`src/rtl/whack_pkg.sv`:
```
// Shared state encoding, LFSR constants and default parameters for the
// whack-a-mole round controller and its mole selector.
package whack_pkg;

  typedef enum logic [2:0] {
    IDLE,
    ARM,
    UP,
    HIT,
    MISS,
    OVER
  } state_t;

  localparam logic [7:0] LFSR_SEED = 8'h01;
  // Feedback taps 8,6,5,4 (x^8 + x^6 + x^5 + x^4 + 1), bit 7 is tap 8.
  localparam logic [7:0] LFSR_TAPS = 8'hB8;

  localparam int DEF_NUM_MOLES      = 4;
  localparam int DEF_START_INTERVAL = 5;
  localparam int DEF_MIN_INTERVAL   = 1;
  localparam int DEF_LIVES          = 3;
  localparam int DEF_SCORE_W        = 8;

  function automatic logic [7:0] lfsr_next(input logic [7:0] cur);
    return {cur[6:0], ^(cur & LFSR_TAPS)};
  endfunction

endpackage

```
`src/rtl/mole_lfsr.sv`:
```
// Free-running 8-bit LFSR that proposes the next mole index and remembers
// the last one chosen, so the same mole never lights twice in a row.
module mole_lfsr
  import whack_pkg::*;
#(
  parameter int NUM_MOLES = DEF_NUM_MOLES
) (
  input  logic                         clk,
  input  logic                         rst,
  input  logic                         load,
  output logic [$clog2(NUM_MOLES)-1:0] next_idx
);

  localparam int IDX_W = $clog2(NUM_MOLES);

  logic [7:0]       lfsr;
  logic [IDX_W-1:0] prev_idx;
  logic [IDX_W-1:0] cand;

  // A repeat of the previous mole is bumped to its neighbour, wrapping.
  always_comb begin
    cand     = lfsr[IDX_W-1:0];
    next_idx = (cand == prev_idx) ? cand + IDX_W'(1) : cand;
  end

  always_ff @(posedge clk) begin
    if (rst) begin
      lfsr     <= LFSR_SEED;
      prev_idx <= '0;
    end else begin
      lfsr <= lfsr_next(lfsr);
      if (load) begin
        prev_idx <= next_idx;
      end
    end
  end

endmodule

```
`src/rtl/round_controller.sv`:
```
// Whack-a-mole round FSM: lights moles, scores hits, counts misses.
// Build option: define ROUND_SPEEDUP_EN to shorten the interval every 4th hit.
module round_controller
  import whack_pkg::*;
#(
  parameter int NUM_MOLES      = DEF_NUM_MOLES,
  parameter int START_INTERVAL = DEF_START_INTERVAL,
  parameter int MIN_INTERVAL   = DEF_MIN_INTERVAL,
  parameter int LIVES          = DEF_LIVES,
  parameter int SCORE_W        = DEF_SCORE_W
) (
  input  logic                 clk,
  input  logic                 rst,
  input  logic                 start,
  input  logic [NUM_MOLES-1:0] whack,
  input  logic                 timeout,
  output logic                 timer_rst,
  output logic [2:0]           timer_interval,
  output logic                 timer_dir,
  output logic [NUM_MOLES-1:0] mole,
  output logic [SCORE_W-1:0]   score,
  output logic [2:0]           lives,
  output logic                 game_over
);

  localparam int IDX_W = $clog2(NUM_MOLES);
  localparam logic [2:0] START_I =
    3'((START_INTERVAL < MIN_INTERVAL) ? MIN_INTERVAL : START_INTERVAL);
  localparam logic [2:0] LIVES_I = 3'(LIVES);

  state_t             state;
  logic [IDX_W-1:0]   next_idx;
  logic               whack_hit;
  logic               whack_any;
  logic [SCORE_W-1:0] score_inc;
  logic [2:0]         next_interval;

  assign timer_dir = 1'b0;

  mole_lfsr #(
    .NUM_MOLES(NUM_MOLES)
  ) u_mole_lfsr (
    .clk     (clk),
    .rst     (rst),
    .load    (state == ARM),
    .next_idx(next_idx)
  );

  // A saturated score ends in ...11, so it can never trigger a speed-up.
  always_comb begin
    whack_hit     = |(whack & mole);
    whack_any     = |whack;
    score_inc     = (&score) ? score : score + SCORE_W'(1);
    next_interval = timer_interval;
`ifdef ROUND_SPEEDUP_EN
    if ((score_inc[1:0] == 2'b00) && (timer_interval > 3'(MIN_INTERVAL))) begin
      next_interval = timer_interval - 3'd1;
    end
`endif
  end

  always_ff @(posedge clk) begin
    if (rst) begin
      state          <= IDLE;
      mole           <= '0;
      score          <= '0;
      lives          <= LIVES_I;
      timer_rst      <= 1'b0;
      timer_interval <= START_I;
      game_over      <= 1'b0;
    end else begin
      timer_rst <= 1'b0;
      unique case (state)
        IDLE, OVER: begin
          if (start) begin
            state          <= ARM;
            score          <= '0;
            lives          <= LIVES_I;
            timer_interval <= START_I;
            timer_rst      <= 1'b1;
            game_over      <= 1'b0;
          end
        end
        ARM: begin
          state <= UP;
          mole  <= NUM_MOLES'(1) << next_idx;
        end
        // A correct whack outranks a wrong whack or a timeout in the same cycle.
        UP: begin
          if (whack_hit) begin
            state <= HIT;
            mole  <= '0;
          end else if (whack_any || timeout) begin
            state <= MISS;
            mole  <= '0;
          end
        end
        HIT: begin
          score          <= score_inc;
          timer_interval <= next_interval;
          timer_rst      <= 1'b1;
          state          <= ARM;
        end
        MISS: begin
          lives <= lives - 3'd1;
          if (lives == 3'd1) begin
            state     <= OVER;
            game_over <= 1'b1;
          end else begin
            state     <= ARM;
            timer_rst <= 1'b1;
          end
        end
        default: begin
          state <= IDLE;
          mole  <= '0;
        end
      endcase
    end
  end

endmodule
```
`config.mk`:
```
export PLATFORM = ihp-sg13g2
export DESIGN_NAME = round_controller
export DESIGN_NICKNAME = d
export VERILOG_FILES = /design/src/rtl/whack_pkg.sv /design/src/rtl/mole_lfsr.sv /design/src/rtl/round_controller.sv
export SDC_FILE = /design/constraint.sdc
export NUM_CORES = 1
export LEC_CHECK = 0
export BUFFER_PORTS_ARGS = -buffer_cell sg13g2_buf_2
export CORE_AREA = 18 18 93 96
export DETAILED_ROUTE_END_ITERATION = 12
export DIE_AREA = 0 0 111 114
export MAX_ROUTING_LAYER = Metal4
export PLACE_DENSITY = 0.77
export SETUP_SLACK_MARGIN = 0.2
export SYNTH_ARGS = -nofsm -noshare
export SYNTH_HDL_FRONTEND = slang
export SYNTH_SLANG_ARGS = --single-unit
```
`constraint.sdc`:
```
create_clock -name clk -period 1.23 [get_ports clk]
set_clock_uncertainty 0.05 [all_clocks]
set_input_delay 0.0615 -clock clk [delete_from_list [all_inputs] [get_ports clk]]
set_output_delay 0.0615 -clock clk [all_outputs]
set_load 0.02 [all_outputs]
```
==> flow_summary.json, run 1 <==
{
  "status": "finished clean",
  "yosysTopAreaCell": "dfrbpq_1",
  "synth-seq-cells": 30,
  "final_util": 0.655,
  "critical_path_required_ps": 1270,
  "ant_nets": 0,
  "avgSynthCellArea_um2": 15.9,
  "path_clk_slew_ps": 40,
  "grt_usage": 0.0820,
  "cts_made_buffers": 9,
  "hpwlAfterDp_um": 3740,
  "coreArea_mm2": 0.00562,
  "wl_metal4_um": 150,
  "synth_xor_area_frac": 0.0295,
  "max-clock-path-buffers": 2,
  "crit_type": "register to register",
  "grt_pass1_wl_um": 7940,
  "synth_top_area_frac": 0.498,
  "arrival_ps": 1060,
  "drv_slew": 0,
  "finalCritPeriodShare": 0.827,
  "syn_area_mm2": 0.00295,
  "nNetsFinal": 274,
  "worstRegToRegCells": 4,
  "ys_seq_area_frac": 0.498,
  "cts_tree": "done",
  "period_minus_slack_ps": 1020,
  "grt_max_degree": 9,
  "hold_path_startpoint": "start",
  "n_tap_cell": 0,
  "vias_per_cell": 5.22,
  "io_buffers": 24,
  "final_layout_size_suffix_gt1_frac": 0.199,
  "holdPathEnd": "state[2]$_SDFFE_PP0P_",
  "grt_pass1_vias": 1400,
  "p_leak_nw": 135,
  "rr_startpoint": "score[1]$_SDFFE_PP0P_",
  "antennaDiodeCount": 0,
  "wl_per_cell_um": 19.1,
  "r2r_slack_ps": 210,
  "wl_metal3_um": 2090,
  "io_pins": 29,
  "rows": 20,
  "drt-metal2-wl_um": 2940,
  "cp-end-kind": "register",
  "cp_max_fo": 5,
  "synth_mux_area_frac": 0.0307,
  "drtIter0Drc": 79,
  "root_buffer": "buf_4",
  "min_path_type": "primary input to register",
  "syn-instance-count": 186,
  "min_path_cells": 4,
  "gp_congestion": 0.571,
  "die_x_um": 111,
  "r2r-end": "score[1]$_SDFFE_PP0P_",
  "num_vias": 1414,
  "yosys.area_share.simple": 0.240,
  "fin_ws_ps": 213,
  "globalRouteOverflowTotal": 0,
  "powerDensity_mw_per_mm2": 643,
  "drv_fanout": 0,
  "synth-compound-area-share": 0.121,
  "place_worst_setup_slack_ps": 134,
  "antenna_found_initial": 0,
  "fmax_mhz": 983,
  "drv_cap": 0,
  "dieArea_mm2": 0.0127,
  "slew_headroom": 0.907,
  "finalHoldViolations": 0,
  "ir_drop_mv": 5.47,
  "dr.pass1.iters": 4,
  "route.top_layer_used": "Metal4",
  "setup_tns_ps": 0,
  "die_h_um": 114,
  "cts.htree.levels": 3,
  "nFillCells": 299,
  "synth_comb_area_leader": "simple AND/OR/NAND/NOR gates",
  "area_growth_syn_to_layout_pct": 24.8,
  "ys_types": 32,
  "wl_um": 5180,
  "clk_latency_ps": 220,
  "layout_commonest_cell": "tiehi",
  "setup_violations": 0,
  "synthTopCellsByArea": "dfrbpq_1 (50%), o21ai_1 (4.6%), a21oi_1 (4.3%), inv_1 (3.5%), nor2_1 (3.4%)",
  "start_util": 0.525,
  "cts.sinks": 30,
  "drc": 0,
  "cp-start-kind": "register",
  "max_slew.worst_pin.slew_ps": 233,
  "layout_common_cells": "tiehi (32), buf_2 (31), dfrbpq_1 (25)",
  "ys_warn_count": 1,
  "rsz0062_at_grt": "yes"
}
-- cell type report --
cell class / instances / area, um2 / area share
Inverter: 19 / 103 / 0.0281
Multi-Input combinational cell: 125 / 1270 / 0.344
Tie cell: 34 / 247 / 0.0669
Timing Repair Buffer: 47 / 414 / 0.112
Clock buffer: 14 / 167 / 0.0453
Clock inverter: 2 / 10.9 / 0.00295
Sequential cell: 30 / 1480 / 0.401
-- what timing repair did --
action                                  4_1_cts  5_1_grt
resized for setup                             2        7
endpoints found under the setup margin        9       15
endpoints found under the hold margin         1        0
pin swaps                                     5        3
hold buffers                                  1        0
setup buffers                                 7        9
-- per-stage QoR --
stage | instances | total power [mW] | hold WS, ps | cell area (um2)
2_1_floorplan | 218 | 1.71 | 141 | 3190
3_3_place_gp | 238 | 1.77 | 199 | 3330
3_5_place_dp | 238 | 1.77 | 199 | 3330
4_1_cts | 262 | 2.37 | 91.7 | 3590
5_1_grt | 271 | 2.48 | 118 | 3690
6_report | 271 | 2.37 | 102 | 3690
-- state kept, by name, indices dropped and copies added, names as in the netlist --
name	flops
game_over	1
lives	3
mole	4
score	8
state	3
timer_rst	1
u_mole_lfsr.lfsr	8
u_mole_lfsr.prev_idx	2
-- where the power goes --
part	internal (mW)	switching (mW)	total [mW]
clock network	0.317	0.252	0.570
logic	0.169	0.200	0.369
registers	1.39	0.0361	1.43
-- cells in the mapped netlist --
cell type / instances
or3_1: 3
nor4_1: 5
dfrbpq_1: 30
a21o_1: 2
xor2_1: 4
mux2_1: 5
or2_1: 1
o21ai_1: 15
buf_16: 1
nor2b_1: 11
buf_4: 1
nand4_1: 1
a21oi_1: 14
nand3b_1: 4
buf_2: 2
and2_1: 2
inv_1: 19
tiehi: 1
xnor2_1: 2
a21o_2: 1
buf_1: 6
nand2_1: 12
and3_1: 3
nor3_1: 6
tielo: 1
nand2b_1: 5
nand3_1: 6
and4_1: 1
a22oi_1: 5
or2_2: 2
nor2_1: 14
nor2_2: 1
-- worst max-delay path by stage --
| stage | to | cells after the start | startpoint | slack [ps] |
|---|---|---|---|---|
| finish | score[1]$_SDFFE_PP0P_ | 4 | score[1]$_SDFFE_PP0P_ | 210 |
| global route | score[2]$_SDFFE_PP0P_ | 4 | score[1]$_SDFFE_PP0P_ | 160 |
| CTS | score[2]$_SDFFE_PP0P_ | 4 | score[1]$_SDFFE_PP0P_ | 210 |
| detailed placement | score[2]$_SDFFE_PP0P_ | 4 | score[0]$_SDFFE_PP0P_ | 130 |
| global placement | score[1]$_SDFFE_PP0P_ | 4 | score[2]$_SDFFE_PP0P_ | 140 |
| floorplan | score[1]$_SDFFE_PP0P_ | 5 | score[2]$_SDFFE_PP0P_ | 210 |
-- cell families (layout without fill, tap and decap cells) --
logic type | Yosys count | in the layout
buffers and inverters | 29 | 82
multiplexers | 5 | 5
other | 2 | 34
AND/OR/NAND/NOR | 77 | 77
XOR/XNOR | 6 | 6
flip-flops | 30 | 30
AO/OA/AOI/OAI | 37 | 37
-- routing by layer --
layer / vias up / track usage
Metal1: 775 / -
Metal2: 614 / 0.160
Metal3: 25 / 0.0847
Metal4: 0 / 0
Metal5: - / -
-- critical path, cell delays in order (launching register included) --
cell and delay [ps]:
dfrbpq_2 210, and4_2 190, nand4_1 140, a21o_2 210
o21ai_1 90
Note: power is estimated with default switching activity, not from simulation.
==> inputs of run 2 (changes only) <==
CORE_AREA = 18 18 96 99   (was 18 18 93 96)
DIE_AREA = 0 0 114 117   (was 0 0 111 114)
PLACE_DENSITY = 0.75   (was 0.77)
clock period = 0.9 ns   (was 1.23 ns; I/O delays follow)
==> flow_summary.json, run 2 (synthesis results as in run 1) <==
{
  "ir_drop_mv": 6.68,
  "critPathLaunch": "score[2]$_SDFFE_PP0P_",
  "die_x_um": 114,
  "setup_tns_ps": -652,
  "grt_max_degree": 9,
  "top_regs": "score: 8 flops, u_mole_lfsr.lfsr: 8 flops, mole: 4 flops",
  "layout_commonest_cell": "buf_1",
  "max_slew.worst_pin.slew_ps": 198,
  "fin_area_mm2": 0.00427,
  "setup_violations": 16,
  "max-clock-path-buffers": 2,
  "finalCritPeriodShare": 1.09,
  "wl_um": 5830,
  "clk_latency_ps": 220,
  "drtIter0Drc": 71,
  "status": "complete, but fails checks",
  "start_util": 0.479,
  "area_growth_syn_to_layout_pct": 44.4,
  "grt_pass1_vias": 1489,
  "cts.htree.levels": 3,
  "grt_pass1_wl_um": 8490,
  "num_vias": 1552,
  "place_worst_setup_slack_ps": -27.2,
  "hpwlAfterDp_um": 3810,
  "drv_slew": 0,
  "wl_per_cell_um": 19.4,
  "drc": 0,
  "finalHoldViolations": 0,
  "io_buffers": 24,
  "globalRouteOverflowTotal": 0,
  "die_h_um": 117,
  "cp-end-kind": "register",
  "drv_cap": 0,
  "fmax_mhz": 1020,
  "cp_max_fo": 5,
  "crit_type": "register to register",
  "cts_tree": "done",
  "coreArea_mm2": 0.00617,
  "rsz0062_at_grt": "yes",
  "hold_path_startpoint": "rst",
  "drv_fanout": 0,
  "p_leak_nw": 151,
  "power_mw": 3.42,
  "critical_path_required_ps": 930,
  "final_util": 0.691,
  "dr.pass1.iters": 4,
  "gp_congestion": 0.557,
  "grt_usage": 0.0813,
  "path_clk_slew_ps": 40,
  "slew_headroom": 0.921,
  "cts_made_buffers": 9,
  "n_tap_cell": 0,
  "io_pins": 29,
  "powerDensity_mw_per_mm2": 802,
  "dieArea_mm2": 0.0133,
  "cp-start-kind": "register",
  "antenna_found_initial": 0,
  "vias_per_cell": 5.16,
  "fin_ws_ps": -79.2,
  "period_minus_slack_ps": 979,
  "min_path_type": "primary input to register",
  "final_layout_size_suffix_gt1_frac": 0.326,
  "dpl_cell_area_mm2": 0.00365,
  "ant_nets": 0,
  "layout_common_cells": "buf_1 (39), tiehi (32), buf_2 (28)",
  "cts.sinks": 30,
  "violations": "setup timing",
  "postCtsHoldBufs": 0,
  "root_buffer": "buf_4",
  "antennaDiodeCount": 0,
  "arrival_ps": 1010,
  "rr_startpoint": "score[2]$_SDFFE_PP0P_",
  "nNetsFinal": 304,
  "rows": 21
}
-- run 2: routing by layer --
| layer | global-route usage | vias up | wire length [um] |
|---|---|---|---|
| Metal1 | - | 838 | - |
| Metal2 | 0.167 | 674 | 3530 |
| Metal3 | 0.0781 | 40 | 2080 |
| Metal4 | 0 | 0 | 211 |
| Metal5 | - | - | 0 |
-- run 2: area by class of cell --
class / count / area [um2]
flip-flops and latches: 30 / 1500
multi-input cells: 125 / 1380
repair buffers: 77 / 849
clock buffers: 14 / 167
fillers: 289 / 1910
inverters: 19 / 111
tie cells: 34 / 247
clock inverters: 2 / 10.9
-- run 2: critical path, cell delays in order (launching register included) --
cell and delay [ps]:
dfrbpq_2 190, and4_1 170, nand4_1 130, a21o_2 190
o21ai_1 110
-- run 2: path summary, 6_finish.rpt --
check | end | slack [ps] | cells past startpoint
hold reg to reg | u_mole_lfsr.lfsr[7]$_SDFF_PP0_ | 210 | 1
setup reg to reg | score[2]$_SDFFE_PP0P_ | -80 | 4
hold / removal | mole[0]$_SDFFE_PP0P_ | 100 | 4
setup / recovery | score[2]$_SDFFE_PP0P_ | -80 | 4
-- run 2: report_power, final --
group / internal, mW / switching (mW) / total [mW]
clock: 0.434 / 0.341 / 0.775
combinational: 0.337 / 0.342 / 0.678
sequential: 1.91 / 0.0545 / 1.97
-- run 2: timing repair --
action,in CTS,in global routing
pin swaps,11,14
gates resized for setup,20,33
gates cloned,0,0
setup endpoints to repair,29,33
setup buffers,11,4
-- run 2: metrics by stage --
stage,hold WS [ps],cells
final,103,301
after global routing,101,301
after CTS,86.7,297
after detailed placement,201,270
after global placement,199,270
after floorplan,124,218
==> inputs of run 3 (changes only) <==
CTS_CLUSTER_SIZE = 4   (was not set)
PLACE_DENSITY = 0.77   (was 0.75)
==> flow_summary.json, run 3 (synthesis results as in run 1) <==
{
  "arrival_ps": 990,
  "dr.pass1.iters": 4,
  "path_clk_slew_ps": 40,
  "globalRouteOverflowTotal": 0,
  "die_x_um": 114,
  "power_frac_seq": 0.571,
  "final_layout_size_suffix_gt1_frac": 0.320,
  "layout_common_cells": "buf_1 (38), tiehi (32), buf_2 (24)",
  "drtIter0Drc": 50,
  "io_pins": 29,
  "place_worst_setup_slack_ps": -42.7,
  "postCtsHoldBufs": 0,
  "grt_pass1_wl_um": 8730,
  "fin_ws_ps": -45.2,
  "nNetsFinal": 303,
  "drv_fanout": 0,
  "root_buffer": "buf_4",
  "drt-metal2-wl_um": 3400,
  "gp_congestion": 0.583,
  "critPathMaxStageDelay_ps": 190,
  "worstRegToRegCells": 5,
  "powerDensity_mw_per_mm2": 803,
  "vias_per_cell": 4.96,
  "hpwlAfterDp_um": 4000,
  "holdPathEnd": "u_mole_lfsr.lfsr[5]$_SDFF_PP0_",
  "antenna_found_initial": 0,
  "max-clock-path-buffers": 2,
  "status": "complete, but fails checks",
  "cts.htree.levels": 3,
  "period_minus_slack_ps": 945,
  "worst_path_max_delay_cell": "dfrbpq_2",
  "cts_made_buffers": 9,
  "path_cells": "and4_1 -> nand4_1 -> buf_1 -> a21o_1 -> a21oi_2",
  "grt_pass1_vias": 1504,
  "grt_usage": 0.0822,
  "coreArea_mm2": 0.00617,
  "drv_slew": 0,
  "clk_latency_ps": 220,
  "r2r_slack_ps": -50,
  "grt_max_degree": 9,
  "start_util": 0.479,
  "wl_um": 5510,
  "rows": 21,
  "wl_metal4_um": 93,
  "violations": "setup timing",
  "netSwitchingFraction": 0.212,
  "nFillCells": 298,
  "setup_tns_ps": -328,
  "io_buffers": 24,
  "max_slew.worst_pin.slew_ps": 207,
  "cts_tree": "done",
  "n_tap_cell": 0,
  "hold_path_startpoint": "rst",
  "top_regs": "score: 8 flops, u_mole_lfsr.lfsr: 8 flops, mole: 4 flops",
  "ant_nets": 0,
  "wl_metal3_um": 2020,
  "setup_violations": 19,
  "fmax_mhz": 1060,
  "min_path_cells": 3,
  "rsz0062_at_grt": "yes",
  "power_switching_uw": 731,
  "cp-start-kind": "register",
  "drv_cap": 0,
  "cp-end-kind": "register",
  "p_int_mw": 2.72,
  "wl_per_cell_um": 18.4,
  "finalHoldViolations": 0,
  "cp_max_fo": 2,
  "ir_drop_mv": 13.9,
  "crit_type": "register to register",
  "die_h_um": 117,
  "rr_startpoint": "score[3]$_SDFFE_PP0P_",
  "min_path_type": "primary input to register",
  "p_clk_frac": 0.225,
  "dieArea_mm2": 0.0133,
  "slew_headroom": 0.917,
  "r2r-end": "score[0]$_SDFFE_PP0P_",
  "cts.sinks": 30,
  "num_vias": 1489,
  "drc": 0,
  "comb_power_share": 0.204,
  "layout_commonest_cell": "buf_1",
  "antennaDiodeCount": 0,
  "p_leak_nw": 149,
  "critical_path_required_ps": 950,
  "finalCritPeriodShare": 1.05,
  "area_growth_syn_to_layout_pct": 45.7
}
==> run 3: cell types whose count changed in the layout (fill, tap and decap cells not counted), moves of 2 or more <==
cell	before	now
nor3_2	4	2
dfrbpq_2	15	17
dfrbpq_1	15	13
buf_8	11	13
buf_2	28	24
nor3_1	2	4
==> run 3: timing repair <==
action,CTS,global route
endpoints found under the setup margin,31,32
pin swaps,15,21
gates resized for setup,29,28
setup buffers,11,6
==> run 3: worst max-delay path by stage <==
| stage | startpoint | end | slack [ps] | cells after the start |
|---|---|---|---|---|
| after global routing | score[3]$_SDFFE_PP0P_ | score[3]$_SDFFE_PP0P_ | -140 | 4 |
| after detailed placement | score[3]$_SDFFE_PP0P_ | score[1]$_SDFFE_PP0P_ | -40 | 4 |
| final | score[3]$_SDFFE_PP0P_ | score[0]$_SDFFE_PP0P_ | -50 | 5 |
| after CTS | score[3]$_SDFFE_PP0P_ | score[1]$_SDFFE_PP0P_ | -60 | 4 |
| after global placement | score[3]$_SDFFE_PP0P_ | score[1]$_SDFFE_PP0P_ | -20 | 4 |
| after floorplan | score[2]$_SDFFE_PP0P_ | score[1]$_SDFFE_PP0P_ | -120 | 5 |
==> run 3: layout make-up <==
class | count | area [um2] | share of cell area
flip-flops and latches | 30 | 1500 | 0.349
inverters | 19 | 111 | 0.0257
clock buffers | 14 | 167 | 0.0388
tie cells | 34 | 247 | 0.0573
multi-input cells | 125 | 1360 | 0.315
repair buffers | 76 | 913 | 0.212
clock inverters | 2 | 10.9 | 0.00253
==> run 3: power by group through the flow <==
stage               clock network, mW  registers, mW  logic, mW
global route                    0.868           1.98      0.767
global placement                    0           1.99      0.529
finish                          0.778           1.97      0.704
floorplan                           0           1.99      0.403
CTS                             0.796           1.97      0.645
detailed placement                  0           1.99      0.539
==> run 3: stage by stage <==
| stage | std cells | power [mW] | util | hold WS (ps) | cell area, um2 |
|---|---|---|---|---|---|
| final | 300 | 3.46 | 0.697 | 61.3 | 4300 |
| after floorplan | 218 | 2.39 | - | 124 | 3270 |
| after global placement | 267 | 2.52 | 0.586 | 199 | 3620 |
| after detailed placement | 267 | 2.53 | 0.586 | 203 | 3620 |
| after CTS | 294 | 3.41 | 0.657 | 56.4 | 4060 |
| after global routing | 300 | 3.61 | 0.697 | 50.8 | 4300 |
==> run 3: layer usage <==
| metal | share of wire | global-route usage |
|---|---|---|
| Metal5 | 0 | - |
| Metal4 | 0.017 | 0 |
| Metal3 | 0.37 | 0.0867 |
| Metal2 | 0.62 | 0.159 |
==> run 3: critical path, delay by kind of cell (launching register included) <==
kind,cells,cell delay [ps]
DFF,1,190
buffers and inverters,1,100
AOI/OAI and AO/OA,2,190
and+or+nand+nor,2,300
